--- config.mk ---
export PLATFORM = asap7
export DESIGN_NAME = fetch_queue
export DESIGN_NICKNAME = d
export VERILOG_FILES = /design/src/rtl/fetch_queue.sv
export SDC_FILE = /design/constraint.sdc
export NUM_CORES = 1
export LEC_CHECK = 0
export BUFFER_PORTS_ARGS = -buffer_cell BUFx2_ASAP7_75t_R
export CORE_UTILIZATION = 25
export CORNER = TC
export CTS_CLUSTER_DIAMETER = 25
export DETAILED_ROUTE_END_ITERATION = 8
export PLACE_DENSITY_LB_ADDON = 0.2
export SYNTH_ARGS = -nofsm -noshare
export SYNTH_HDL_FRONTEND = slang
export SYNTH_SLANG_ARGS = --single-unit
--- constraint.sdc ---
# times in ps, capacitances in fF
create_clock -name i_clk -period 430 [get_ports i_clk]
set_input_delay 0 -clock i_clk [delete_from_list [all_inputs] [get_ports i_clk]]
set_output_delay 0 -clock i_clk [all_outputs]
set_load 2 [all_outputs]
--- src/rtl/fetch_queue.sv ---
// fetch_queue: sequential instruction fetch, in-order response buffer,
// DEPTH-entry {instr,pc} queue to decode, flush on redirect.
//
// Ports:
//   i_clk, i_resetn           clock, async active-low reset
//   o_imem_req/o_imem_addr    fetch request channel (i_imem_ready accepts)
//   i_imem_rvalid/i_imem_rdata in-order fetch responses
//   o_valid/o_instr/o_pc      queue head toward decode (i_ready pops)
//   i_redirect/i_redirect_pc  flush and restart fetch
module fetch_queue #(
  parameter int unsigned     XLEN      = 32,
  parameter int unsigned     DEPTH     = 4,
  parameter logic [XLEN-1:0] RESET_PC  = '0,
  parameter logic [XLEN-1:0] NOP_INSTR = 'h13
) (
  input  logic            i_clk,
  input  logic            i_resetn,
  output logic            o_imem_req,
  output logic [XLEN-1:0] o_imem_addr,
  input  logic            i_imem_ready,
  input  logic            i_imem_rvalid,
  input  logic [XLEN-1:0] i_imem_rdata,
  output logic            o_valid,
  output logic [XLEN-1:0] o_instr,
  output logic [XLEN-1:0] o_pc,
  input  logic            i_ready,
  input  logic            i_redirect,
  input  logic [XLEN-1:0] i_redirect_pc
);

  localparam int CW = $clog2(DEPTH + 1);
  localparam int AW = $clog2(DEPTH);

  logic [XLEN-1:0] f_pc;
  logic [XLEN-1:0] r_pc;
  logic [XLEN-1:0] q_instr [DEPTH];
  logic [XLEN-1:0] q_pc    [DEPTH];
  logic [AW-1:0]   head;
  logic [AW-1:0]   tail;
  logic [CW-1:0]   count;
  logic [CW-1:0]   outstanding;
  logic [CW-1:0]   drop_cnt;

  logic [CW:0]     inflight;
  logic            issue;
  logic            rsp;
  logic            drop;
  logic            push;
  logic            pop;
  logic [XLEN-1:0] redir_pc;
  logic [CW-1:0]   ostd_left;

  // Queue slots plus in-flight fetches may never exceed DEPTH,
  // so every response is guaranteed a free slot.
  assign inflight = {1'b0, count} + {1'b0, outstanding};

  assign o_imem_req = i_resetn && !i_redirect
                    && (inflight < (CW+1)'(DEPTH));
  assign o_imem_addr = f_pc;

  assign issue = o_imem_req && i_imem_ready;
  // A response with nothing outstanding is a protocol error: ignore it.
  assign rsp   = i_imem_rvalid && (outstanding != '0);
  assign drop  = rsp && (drop_cnt != '0);
  assign push  = rsp && !drop && !i_redirect;
  assign pop   = o_valid && i_ready && !i_redirect;

  assign redir_pc  = {i_redirect_pc[XLEN-1:2], 2'b00};
  assign ostd_left = outstanding - CW'(rsp);

  assign o_valid = (count != '0);
  assign o_instr = o_valid ? q_instr[head] : NOP_INSTR;
  assign o_pc    = o_valid ? q_pc[head] : r_pc;

  always_ff @(posedge i_clk or negedge i_resetn) begin
    if (!i_resetn) begin
      f_pc        <= RESET_PC;
      r_pc        <= RESET_PC;
      head        <= '0;
      tail        <= '0;
      count       <= '0;
      outstanding <= '0;
      drop_cnt    <= '0;
      for (int i = 0; i < DEPTH; i++) begin
        q_instr[i] <= NOP_INSTR;
        q_pc[i]    <= RESET_PC;
      end
    end else if (i_redirect) begin
      // Everything still in flight becomes stale and is dropped.
      f_pc        <= redir_pc;
      r_pc        <= redir_pc;
      head        <= '0;
      tail        <= '0;
      count       <= '0;
      outstanding <= ostd_left;
      drop_cnt    <= ostd_left;
    end else begin
      if (issue) begin
        f_pc <= f_pc + XLEN'(4);
      end
      outstanding <= outstanding + CW'(issue) - CW'(rsp);
      if (drop) begin
        drop_cnt <= drop_cnt - CW'(1);
      end
      if (push) begin
        q_instr[tail] <= i_imem_rdata;
        q_pc[tail]    <= r_pc;
        tail          <= tail + AW'(1);
        r_pc          <= r_pc + XLEN'(4);
      end
      if (pop) begin
        head <= head + AW'(1);
      end
      count <= count + CW'(push) - CW'(pop);
    end
  end

  a_rsp_ostd: assert property (
    @(posedge i_clk) disable iff (!i_resetn)
    i_imem_rvalid |-> (outstanding != '0)
  );

endmodule

## Word-level counts from Yosys, hierarchy flattened

Cells that the tools add are included.

- Register bits after elaboration: 333
- Output and inout port bits: 98
- Word-level logic and storage cells: 77

- Add/sub/neg operators: 11
- Magnitude comparators: 4
- Multiplexer cells: 24
- Bitwise gates (word level): 3
- Reductions and logical operators: 20

Operators with widths:

| operator | number |
|---|---|
| $mux W32 | 11 |
| $bwmux W128 | 2 |
| $bmux W32 S2 | 2 |
| $add A32 B3 Y32 const B | 2 |
| $demux W32 S2 | 1 |
| $mux W3 | 4 |
| $logic_and A1 B1 Y1 | 10 |
| $reduce_bool A3 Y1 | 3 |
| $sub A3 B1 Y3 | 3 |
| $mux W2 | 4 |
| $reduce_bool A2 Y1 | 4 |
| $add A3 B1 Y3 | 2 |
| $ge A3 B3 Y1 const B | 2 |
| $not A2 Y3 | 2 |
| $add A2 B1 Y2 const B | 2 |
| $add A3 B3 Y4 | 1 |
| $lt A4 B3 Y1 const B | 1 |
| $lt A3 B1 Y1 const B | 1 |
| $sub A3 B1 Y3 const B | 1 |
| $logic_not A1 Y1 | 2 |
| $reduce_and A2 Y1 | 1 |
| $not A1 Y1 | 1 |

## Depth between registers and ports, before layout

Gate-level depths: netlist (run 1).

- Depth after elaboration: 9
- Mapped depth: 12
- Gate-level depth less buffers: 9

## Least setup slack after synthesis (run 1)

Ideal clock, no wire load.

- Kind: reg-to-reg
- From: reg outstanding[0]
- To: reg count[2]
- Data arrival time: 377.0 ps
- Data required time: 411.2 ps
- Slack: 34.2 ps
- Cell stages (with the launch flop): 12
- Path buffers: 2
- Period minus slack after synthesis: 395.8 ps
- Cells stage by stage: DFFASRHQNx1 NAND3x1 NAND2x1 BUFx2 BUFx2 AND4x1 AOI21x1 OR2x2 FAx1 XNOR2x2 XNOR2x2 AND2x2

- Cells in the longest elaborated chain, start to end: 9

RTL lines:

| item | RTL line | RTL |
|---|---|---|
| from (decl) | 41 | `logic [CW-1:0] outstanding;` |
| from (signal assigned) | 95 | `outstanding <= ostd_left;` |
| from (signal assigned) | 101 | `outstanding <= outstanding + CW'(issue) - CW'(rsp);` |
| $reduce_bool A3 Y1 (*) | 63 | `assign rsp = i_imem_rvalid && (outstanding != '0);` |
| $logic_and A1 B1 Y1 (*) | 63 |  |
| $logic_and A1 B1 Y1 | 64 | `assign drop = rsp && (drop_cnt != '0);` |
| $logic_not A1 Y1 | 65 | `assign push = rsp && !drop && !i_redirect;` |
| $logic_and A1 B1 Y1 (*) (2 in a row) | 65 |  |
| $add A3 B1 Y3 (*) | 114 | `count <= count + CW'(push) - CW'(pop);` |
| $sub A3 B1 Y3 (*) | 114 |  |
| $mux W3 (*) | 88 | `end else if (i_redirect) begin` |
| to (signal assigned) | 114 |  |
| to (decl) | 40 | `logic [CW-1:0] count;` |

Mark *: on every way between the ends. The rest lies on a longest branch, timed or not.
A chain may end at the register's enable or synchronous reset.

## Worst setup path in the final report (run 1)

- From: reg outstanding[1]
- To: reg outstanding[2]

- Cells in the longest elaborated chain, start to end: 7
- Elaborated cells on any way between the ends: 10

RTL lines:

| item | RTL line | RTL |
|---|---|---|
| $add A3 B3 Y4 | 55 | `assign inflight = {1'b0, count} + {1'b0, outstanding};` |
| $lt A4 B3 Y1 | 58 | `&& (inflight < (CW+1)'(DEPTH));` |
| $logic_and A1 B1 Y1 | 58 |  |
| $logic_and A1 B1 Y1 | 61 | `assign issue = o_imem_req && i_imem_ready;` |
| $add A3 B1 Y3 | 101 |  |
| $sub A3 B1 Y3 | 101 |  |
| $mux W3 (*) | 88 |  |

Marks and branches as above.

==> results of run 1 <==
==> sequential cells by signal, indices dropped and copies added (netlist names) <==
name / cells
q_instr: 128
head: 2
tail: 2
r_pc: 30
q_pc: 120
outstanding: 3
count: 3
o_imem_addr: 30
drop_cnt: 3
==> cell usage after synthesis <==
master / instances
AND4x1: 10
NOR3x1: 4
TIEHIx1: 1
AO22x1: 1
OR3x1: 31
NOR2x1: 47
NAND2x1: 181
OR2x2: 18
AND2x2: 201
AND2x4: 1
AOI21x1: 115
BUFx4f: 1
OR5x1: 14
FAx1: 2
AO221x1: 11
OA211x2: 127
BUFx3: 3
BUFx2: 152
OA21x2: 107
INVx2: 1
DFFASRHQNx1: 321
INVx1: 176
AO32x1: 10
AND5x1: 2
OA221x2: 1
AO21x1: 178
AND3x1: 17
MAJx2: 1
XNOR2x2: 20
NAND3x1: 1
OR4x2: 1
XOR2x2: 13
AOI211x1: 2
BUFx6f: 4
XNOR2x1: 5
OR4x1: 26
OAI21x1: 17
AO31x2: 2
TIELOx1: 1
==> cell families after synthesis <==
family / after synthesis / share of synthesized area
compound gates: 571 / 0.234
xor+xnor: 38 / 0.0238
simple gates: 554 / 0.193
flops: 321 / 0.470
buf+inv: 337 / 0.0765
other cells: 2 / 0.000338
fa+ha+maj: 3 / 0.00208
==> metal layers <==
metal | up-vias | routed length, um
M1 | 7280 | -
M2 | 11600 | 3070
M3 | 885 | 3240
M4 | 93 | 550
M5 | 0 | 115
M6 | 0 | 0
M7 | - | 0
==> power by group through the flow <==
stage          clock network (mW)  registers [mW]  logic (mW)
2_1_floorplan                   0            1.16        1.07
3_3_place_gp                    0            1.19        1.36
3_5_place_dp                    0            1.20        1.36
4_1_cts                     0.732            1.18        1.48
5_1_grt                     0.760            1.19        1.55
6_report                    0.716            1.18        1.46
==> what timing repair did <==
item	CTS	global route
setup endpoints to repair	0	5
hold endpoints to repair	465	1
gates resized for setup	0	1
hold buffers	376	1
==> placed cells by master, fill, tap and decap left out, types with 2 or more instances in the layout <==
cell type,count
XOR2x2,13
INVx3,4
NOR2x1,47
AND3x1,17
FAx1,2
AOI211x1,2
AND5x1,2
AO32x1,10
BUFx8,8
BUFx2,540
XNOR2x2,20
BUFx16f,18
TIELOx1,4
INVx2,2
BUFx10,4
NOR3x1,4
BUFx6f,11
OA21x2,107
AND2x2,201
TIEHIx1,321
OR5x1,14
OA211x2,127
INVx1,174
XNOR2x1,5
DFFASRHQNx1,321
AOI21x1,115
AO31x2,2
AND4x1,10
OR4x1,26
NAND2x1,181
AO221x1,11
OR2x2,18
OR3x1,31
OAI21x1,17
BUFx3,35
AO21x1,178
==> worst max-delay path, stage by stage, from the launching register on <==
cell and delay, ps:
DFFASRHQNx1 78, AOI211x1 28, OR5x1 73, INVx2 30, AND2x4 51, XNOR2x2 47
OR2x2 26, FAx1 24, MAJx2 29
==> path summary, 6_finish.rpt <==
kind	start	end	slack, ps
max in group asynchronous	i_resetn	q_instr[96]$_DFFE_PN1P_	191
hold / removal	i_resetn	q_pc[106]$_DFFE_PN0P_	1
setup / recovery	outstanding[1]$_DFF_PN0_	outstanding[2]$_DFF_PN0_	22
min in group i_clk	i_ready	count[1]$_DFF_PN0_	3
setup reg to reg	outstanding[1]$_DFF_PN0_	outstanding[2]$_DFF_PN0_	22
hold reg to reg	q_pc[47]$_DFFE_PN0P_	q_pc[47]$_DFFE_PN0P_	56
==> layout make-up <==
type                            count  area, sq um  area share
Timing Repair Buffer              586         44.4       0.138
Clock inverter                      6        0.656     0.00204
Tap cell                          296         8.63      0.0268
Tie cell                          325         14.2      0.0441
Inverter                          177         7.80      0.0242
Multi-Input combinational cell   1166          117       0.364
Clock buffer                       30         7.63      0.0237
Sequential cell                   321          122       0.378
==> flow_summary_export.csv, run 1 <==
group,metric,value,unit
status,status,"finished, final reports clean",
power_and_ir_drop,power_frac_seq,0.351,
power_and_ir_drop,total_power,3.36,mW
clocking,cts_root_buffer,"BUFx8",
clocking,cts_setup_buffers,0,
setup_path,criticalPathCategory,"reg2reg",
sta,rsz0062_at_grt,"false",
global_routing,m2_usage,0.181,
final_layout,syn_to_final_growth,24.5,%
drt,drt-total-wl,6970,um
global_routing,grt_pass1_vias,18600,
synthesis,avgSynthCellArea,0.142,sq um
global_routing,grt_max_degree,101,
drt,wl_per_cell,2.40,um
final_layout,utilization,0.315,
synthesis,synthTopCellsByArea,"DFFASRHQNx1 47%, AND2x2 6.8%, NAND2x1 6.1%",
drt,postRouteAntennaNets,0,
sta,setup_viol,0,
power_and_ir_drop,clkPwrFrac,0.213,
drt,drt_iter0_drc,437,
setup_path,worst_ep_arrival_time,486,ps
sta,layout_min_cycle_time,408,ps
final_layout,nFillCells,4805,
synthesis,yosysUniqueCellTypes,39,
global_routing,grt_overflow,0,
drt,drc,0,
job,drv_cap,0,
clocking,cts_max_level,1,
final_layout,final_cell_count_no_fill,2907,
synthesis,synth_area_leader_cell,"DFFASRHQNx1",
floorplanning,die_area,1170,sq um
power_and_ir_drop,p_leak,251,nW
sta,fin_setup_tns,0,ps
placed_design,dp_hpwl,4270,um
sta,holdWs,1.05,ps
setup_path,cp-end-kind,"flop",
power_and_ir_drop,pwr-share-comb,0.436,
power_and_ir_drop,p_int,2.15,mW
global_routing,grt_use_m4,0.0176,
sta,slew_headroom,0.258,
final_layout,antenna_cells,0,
sta,maxSlewViolCount,0,
floorplanning,die_w,34.2,um
power_and_ir_drop,p_sw,1.21,mW
global_routing,track_usage,0.0708,
final_layout,fin_area,322,sq um
global_routing,top_usage_layer,"M2",
drt,vias_per_cell,6.84,
drt,dr_total_vias,19900,
sta,setup_slack,21.9,ps
clocking,clock_latency,94,ps
setup_path,start_kind,"flop",
placed_design,io_buffers,161,
hold_path,hold_class,"in2async",
sta,fmax,2.45,GHz
final_layout,drive_gt1_frac,0.428,
floorplanning,start_util,0.253,
clocking,path_clk_slew,17,ps
sta,skew,9.76,ps
global_routing,gr-usage-m3,0.139,
setup_path,path_max_fanout,37,
power_and_ir_drop,ir_drop,0.00372,V
floorplanning,rows,118,
final_layout,nets,2670,
floorplanning,core,1020,sq um
synthesis,netlist_area,259,sq um
clocking,cts_made_buffers,21,
floorplanning,die_h,34.2,um
synthesis,yosysSeqAreaShare,0.470,
synthesis,synth_top_area_frac,0.470,
sta,worst_pin_slew,238,ps
floorplanning,num_io_pins,168,
setup_path,cp_data_required_time,508,ps
placed_design,gp_congestion,0.527,
synthesis,syn_inst,1826,
clocking,cts_tree,"built",
placed_design,placed_cell_area,286,sq um
clocking,clock-sinks,321,
global_routing,grt_first_pass_wirelength,10500,um
synthesis,yosysWarnings,1,
sta,hold_viol,0,
clocking,ctsLongestPathBuffers,3,
placed_design,dp_slack,26.1,ps
sta,fin_crit_sh,0.949,
synthesis,synth-seq-cells,321,
drt,firstDrtPassIters,4,
setup_path,ff2ff_path_depth,8,
placed_design,dp_cells,2494,
power_and_ir_drop,swShare,0.359,
power_and_ir_drop,power.density,10400,nW/um^2
Power figures use the tool's default switching activity.
==> run 2: changes to the inputs <==
--- a/config.mk
+++ b/config.mk
@@ -6,6 +6,7 @@
 export NUM_CORES = 1
 export LEC_CHECK = 0
 export BUFFER_PORTS_ARGS = -buffer_cell BUFx2_ASAP7_75t_R
+export CORE_ASPECT_RATIO = 1.25
 export CORE_UTILIZATION = 25
 export CORNER = TC
 export CTS_CLUSTER_DIAMETER = 25
==> run 2 against run 1 <==
Effect of this change:
- the run now ends with negative setup slack unresolved
- critical endpoint is now o_pc[4]
- die area about the same
- via count is 0.84% lower
- setup slack got worse by 33 ps
==> flow_summary_export.csv, run 2 (synthesis results as in run 1) <==
group,metric,value,unit
setup_path,crit_top_cell,"OA211x2",
final_layout,final_common_cell,"BUFx2",
placed_design,io_buffers,161,
global_routing,grt_max_degree,124,
sta,hold_viol,0,
final_layout,max_flop_register,"q_instr",
setup_path,slowest_delay,72,ps
sta,maxSlewViolCount,0,
drt,postRouteAntennaNets,0,
status,status,"complete, but fails checks",
power_and_ir_drop,p_leak,253,nW
setup_path,cp_top_family,"buffers and inverters",
global_routing,track_usage,0.0706,
placed_design,dp_hpwl,4260,um
final_layout,largest_register_ffs,128,
drt,drc,0,
power_and_ir_drop,ir_drop,0.00490,V
setup_path,crit_slowest_cell,"DFFASRHQNx1",
drt,dr_total_vias,19700,
floorplanning,die_w,30.8,um
sta,fin_crit_sh,1.03,
floorplanning,die_h,38.0,um
setup_path,crit_buf_inv,3,
hold_path,whs_path_depth,6,
setup_path,cp-end-kind,"primary output",
floorplanning,rows,132,
drt,firstDrtPassIters,4,
final_layout,utilization,0.317,
placed_design,gp_congestion,0.540,
setup_path,start_kind,"flop",
clocking,ctsLongestPathBuffers,3,
clocking,cts_max_level,1,
floorplanning,start_util,0.253,
drt,drt_iter0_drc,404,
setup_path,ff2ff_path_depth,8,
global_routing,grt_first_pass_wirelength,10600,um
placed_design,dp_cells,2537,
sta,slew_headroom,0.299,
sta,setup_slack,-11.3,ps
clocking,cts_root_buffer,"BUFx8",
clocking,clock-sinks,321,
clocking,cts_made_buffers,21,
setup_path,path_cells,"BUFx10 > NAND2x1 > OA211x2 > INVx1 > OA211x2 > AOI21x1 > BUFx2",
hold_path,min_to,"q_instr[123]$_DFFE_PN0P_",
global_routing,grt_overflow,0,
final_layout,nFillCells,4860,
final_layout,antenna_cells,0,
setup_path,path_max_fanout,123,
setup_path,r2r-end,"outstanding[2]$_DFF_PN0_",
setup_path,cp_data_required_time,430,ps
sta,layout_min_cycle_time,441,ps
power_and_ir_drop,power.density,10300,nW/um^2
setup_path,worstReg2RegStart,"outstanding[1]$_DFF_PN0_",
setup_path,criticalPathCategory,"reg2out",
final_layout,reg.largest.list,"q_instr x128, q_pc x120",
final_layout,final_cell_count_no_fill,2947,
drt,drt-total-wl,6920,um
global_routing,grt_pass1_vias,18700,
clocking,path_clk_slew,17,ps
sta,fmax,2.27,GHz
hold_path,hold_class,"in2reg",
job,drv_cap,0,
setup_path,worst_ep_arrival_time,441,ps
floorplanning,num_io_pins,168,
sta,worst_pin_slew,224,ps
final_layout,syn_to_final_growth,25.3,%
clocking,cts_tree,"built",
sta,rsz0062_at_grt,"false",
sta,skew,9.24,ps
setup_path,r2r_setup_slack,44,ps
hold_path,min-delay-start,"i_imem_rdata[27]",
clocking,clock_latency,93,ps
drt,vias_per_cell,6.69,
sta,fin_setup_tns,-29.5,ps
final_layout,drive_gt1_frac,0.429,
clocking,cts_setup_buffers,0,
drt,wl_per_cell,2.35,um
final_layout,nets,2675,
floorplanning,die_area,1170,sq um
final_layout,mostFrequentLayoutCells,"535 x BUFx2, 321 x DFFASRHQNx1, 321 x TIEHIx1, 201 x AND2x2, 181 x NAND2x1",
sta,setup_viol,7,
floorplanning,core,1020,sq um
status,violations,"negative setup slack",
-- run 2: changes by cell type in the layout (fill, tap and decap cells not counted), sizes merged --
| cell | change |
|---|---|
| INV | +1 |
| CKINVDC | +1 |
| BUF | +3 |
-- run 2: worst reg2reg max path, delay by kind of cell (launching register included) --
kind / cells / stage delay, ps
buffers and inverters: 1 / 25
DFF: 1 / 77
and+or+nand+nor: 3 / 136
adders and majority gates: 2 / 54
AOI/OAI and AO/OA: 1 / 28
xor gates and xnor gates: 1 / 47
-- run 2: repair_timing --
item / in CTS / in global routing
endpoints found under the hold margin: 389 / 0
setup endpoints to repair: 0 / 0
hold buffers: 374 / 0
-- run 2: worst max-delay path by stage --
stage	depth (start not counted)	slack (ps)	from	to
after floorplan	11	34	outstanding[0]$_DFF_PN0_	count[2]$_DFF_PN0_
final	7	-11	head[0]$_DFFE_PN0P_	o_pc[4]
after CTS	7	27	head[0]$_DFFE_PN0P_	o_pc[4]
after global routing	7	14	head[0]$_DFFE_PN0P_	o_pc[4]
after global placement	8	49	outstanding[1]$_DFF_PN0_	outstanding[2]$_DFF_PN0_
after detailed placement	8	48	outstanding[1]$_DFF_PN0_	outstanding[2]$_DFF_PN0_
-- run 2: cell type report --
class,instances,area [sq um],share of cell area
sequential,321,122,0.375
tap,331,9.65,0.0298
tie,325,14.2,0.0438
clock inverter,8,0.933,0.00288
timing repair buffer,591,45.3,0.140
inverter,177,7.79,0.0240
multi-input combinational,1166,117,0.362
clock buffer,28,7.35,0.0227
-- run 2: stage by stage --
step	setup slack, ps	hold WS (ps)	cell area (sq um)	power [mW]
2_1_floorplan	34.2	-26.7	273	2.23
4_1_cts	26.8	0.216	324	3.38
3_5_place_dp	48.1	26.6	289	2.55
6_report	-11.3	4.68	324	3.34
3_3_place_gp	48.7	26.5	289	2.55
5_1_grt	13.5	0.0417	324	3.48
-- run 2: layer usage --
layer  GRT usage  routed length, um  vias up
M7             0                  0        -
M6             0                  0        0
M5       0.00880                100        0
M4        0.0145                522       81
M3         0.147               3410      884
M2         0.173               2880    11500
M1             -                  -     7290
-- run 2: where the power goes --
group / internal (mW) / leakage (nW) / total (mW) / switching [mW]
clock: 0.365 / 12.2 / 0.708 / 0.343
sequential: 1.01 / 56.5 / 1.18 / 0.164
combinational: 0.762 / 185 / 1.46 / 0.696
==> run 3: changes to the inputs <==
--- a/config.mk
+++ b/config.mk
@@ -5,6 +5,7 @@
 export SDC_FILE = /design/constraint.sdc
 export NUM_CORES = 1
 export LEC_CHECK = 0
+export ABC_AREA = 1
 export BUFFER_PORTS_ARGS = -buffer_cell BUFx2_ASAP7_75t_R
 export CORE_ASPECT_RATIO = 1.25
 export CORE_UTILIZATION = 25
==> run 3 against run 2 <==
Effect of this change:
- the run now ends clean
- setup slack gained 24 ps
- critical path depth decreased by 1
- via count increased by 3.3%
- sequential share of layout area shrank 0.32 points
- sequential power decreased by 5%
- wire length rose by 5.9%
- cell count is 3.5% higher
- fmax up 5.8%
- utilization fell by 0.56 points
- clock power is essentially flat
- sequential cell count stayed put
- critical path type unchanged
- critical endpoint is now o_pc[13]
==> flow_summary_export.csv, run 3 <==
group,metric,value,unit
clocking,clock-sinks,321,
final_layout,reg.largest.list,"q_instr x128, q_pc x120",
final_layout,antenna_cells,0,
sta,setup_viol,0,
clocking,clock_latency,93,ps
placed_design,placed_cell_area,293,sq um
final_layout,fin_area,327,sq um
global_routing,grt_first_pass_wirelength,11000,um
hold_path,hold_class,"in2reg",
floorplanning,die_w,31.1,um
floorplanning,die_h,38.4,um
floorplanning,rows,134,
drt,vias_per_cell,6.67,
sta,maxSlewViolCount,0,
sta,slew_headroom,0.284,
setup_path,start_kind,"flop",
synthesis,netlist_area,265,sq um
synthesis,synth-seq-cells,321,
final_layout,mostFrequentLayoutCells,"505 x BUFx2, 368 x AO21x1, 321 x DFFASRHQNx1, 321 x TIEHIx1",
synthesis,synth_top_flop_cell,"DFFASRHQNx1",
setup_path,r2r_setup_slack,23,ps
clocking,path_clk_slew,17,ps
drt,drt_iter0_drc,362,
floorplanning,core,1050,sq um
power_and_ir_drop,ir_drop,0.00608,V
clocking,ctsLongestPathBuffers,3,
final_layout,drive_gt1_frac,0.338,
final_layout,largest_register_ffs,128,
final_layout,multi_input_area,122,sq um
drt,wl_per_cell,2.40,um
drt,postRouteAntennaNets,0,
final_layout,seq_area,122,sq um
synthesis,yosysMostFrequentCell,"AO21x1",
sta,rsz0062_at_grt,"true",
floorplanning,die_area,1190,sq um
sta,layout_min_cycle_time,417,ps
synthesis,synth_area_leader_cell,"DFFASRHQNx1",
status,status,"finished, final reports clean",
final_layout,nets,2774,
sta,hold_viol,0,
synthesis,netlist_top_cells_count,"368 x AO21x1, 321 x DFFASRHQNx1, 232 x INVx1",
setup_path,cp-end-kind,"primary output",
synthesis,synthArstFlopShare,1.00,
sta,skew,11.5,ps
sta,fin_setup_tns,0,ps
synthesis,synth_top_area_frac,0.460,
drt,drc,0,
job,drv_cap,0,
drt,drt-total-wl,7320,um
setup_path,cp_data_required_time,430,ps
sta,fin_crit_sh,0.970,
final_layout,final_cell_count_no_fill,3051,
sta,worst_pin_slew,229,ps
global_routing,grt_pass1_vias,18800,
placed_design,gp_congestion,0.533,
global_routing,track_usage,0.0724,
power_and_ir_drop,total_power,3.45,mW
clocking,cts_root_buffer,"BUFx8",
clocking,cts_max_level,1,
global_routing,grt_max_degree,124,
setup_path,path_max_fanout,123,
power_and_ir_drop,power.density,10600,nW/um^2
setup_path,criticalPathCategory,"reg2out",
synthesis,avgSynthCellArea,0.135,sq um
drt,dr_total_vias,20400,
setup_path,worst_ep_arrival_time,417,ps
sta,fmax,2.40,GHz
synthesis,yosysWarnings,1,
synthesis,yosysUniqueCellTypes,36,
final_layout,utilization,0.311,
clocking,cts_made_buffers,21,
clocking,cts_tree,"built",
floorplanning,num_io_pins,168,
final_layout,syn_to_final_growth,23.5,%
global_routing,grt_overflow,0,
final_layout,nFillCells,4999,
placed_design,dp_hpwl,4440,um
placed_design,io_buffers,161,
power_and_ir_drop,p_leak,246,nW
synthesis,yosysSeqAreaShare,0.460,
final_layout,final_common_cell,"BUFx2",
drt,firstDrtPassIters,4,
final_layout,max_flop_register,"q_instr",
synthesis,syn_inst,1957,
placed_design,dp_cells,2666,
synthesis,synthTopCellsByArea,"DFFASRHQNx1 46%, AO21x1 12%, OA21x2 8.3%",
floorplanning,start_util,0.252,
==> run 3: changes by cell type after synthesis, moves of 31 or more <==
cell / before / now
NAND2x1: 181 / 110
NOR2x1: 47 / 228
AO21x1: 178 / 368
AND3x1: 17 / 59
OA21x2: 107 / 215
OA211x2: 127 / 1
BUFx2: 152 / 104
AOI21x1: 115 / 71
INVx1: 176 / 232
AND2x2: 201 / 53
AO21x2: 0 / 31
==> run 3: logic make-up (layout without fill, tap and decap cells) <==
logic type	after synthesis	count (layout)	share of synthesized area
fa+ha+maj	3	3	0.00204
other cells	2	325	0.000330
flops	321	321	0.460
buf+inv	374	808	0.0814
compound gates	738	738	0.272
simple gates	489	490	0.166
xor+xnor	30	30	0.0182
==> run 3: worst paths after layout <==
path	startpoint	end	cells after the start
min	i_redirect_pc[2]	r_pc[2]$_DFFE_PN0P_	6
max in group asynchronous	i_resetn	q_instr[121]$_DFFE_PN0P_	8
max reg2reg	outstanding[0]$_DFF_PN0_	q_instr[121]$_DFFE_PN0P_	8
min reg2reg	drop_cnt[1]$_DFFE_PN0P_	drop_cnt[1]$_DFFE_PN0P_	1
max	head[0]$_DFFE_PN0P_	o_pc[13]	6
min in group asynchronous	i_resetn	q_instr[31]$_DFFE_PN0P_	6
==> run 3: layout make-up <==
| cell class | instances | share of cell area |
|---|---|---|
| Tie cell | 325 | 0.0435 |
| Sequential cell | 321 | 0.372 |
| Multi-Input combinational cell | 1261 | 0.372 |
| Clock inverter | 8 | 0.00272 |
| Inverter | 236 | 0.0320 |
| Tap cell | 336 | 0.0300 |
| Timing Repair Buffer | 536 | 0.125 |
| Clock buffer | 28 | 0.0226 |
==> run 3: critical path, cell delays in order (launching register included) <==
cell and delay, ps:
DFFASRHQNx1 75, BUFx10 48, OA21x2 54, OA21x2 19, OA21x2 23, AO21x1 29, BUFx2 27
==> run 3: routing by layer <==
metal	GRT usage	part of all wire	routed length, um
M6	0	0	0
M2	0.179	0.41	3000
M3	0.150	0.49	3590
M7	0	0	0
M4	0.0155	0.090	656
M5	0.00758	0.011	84
==> run 3: what timing repair did <==
action | in CTS | in global routing
hold buffers | 343 | 0
pin swaps | 0 | 7
hold endpoints to repair | 449 | 0
gates cloned | 0 | 1
setup buffers | 1 | 4
resized for setup | 7 | 8
endpoints found under the setup margin | 30 | 53
==> run 3: per-stage QoR <==
step	setup slack, ps	hold WS [ps]
6_report	13.1	3.51
5_1_grt	-0.427	2.32
4_1_cts	3.72	0.459
3_5_place_dp	23.5	4.12
3_3_place_gp	24.0	3.54
2_1_floorplan	50.3	-26.7
==> run 3: power breakdown <==
group | internal, mW | total, mW | switching (mW)
registers | 0.985 | 1.12 | 0.134
clock network | 0.367 | 0.707 | 0.340
logic | 0.783 | 1.63 | 0.843
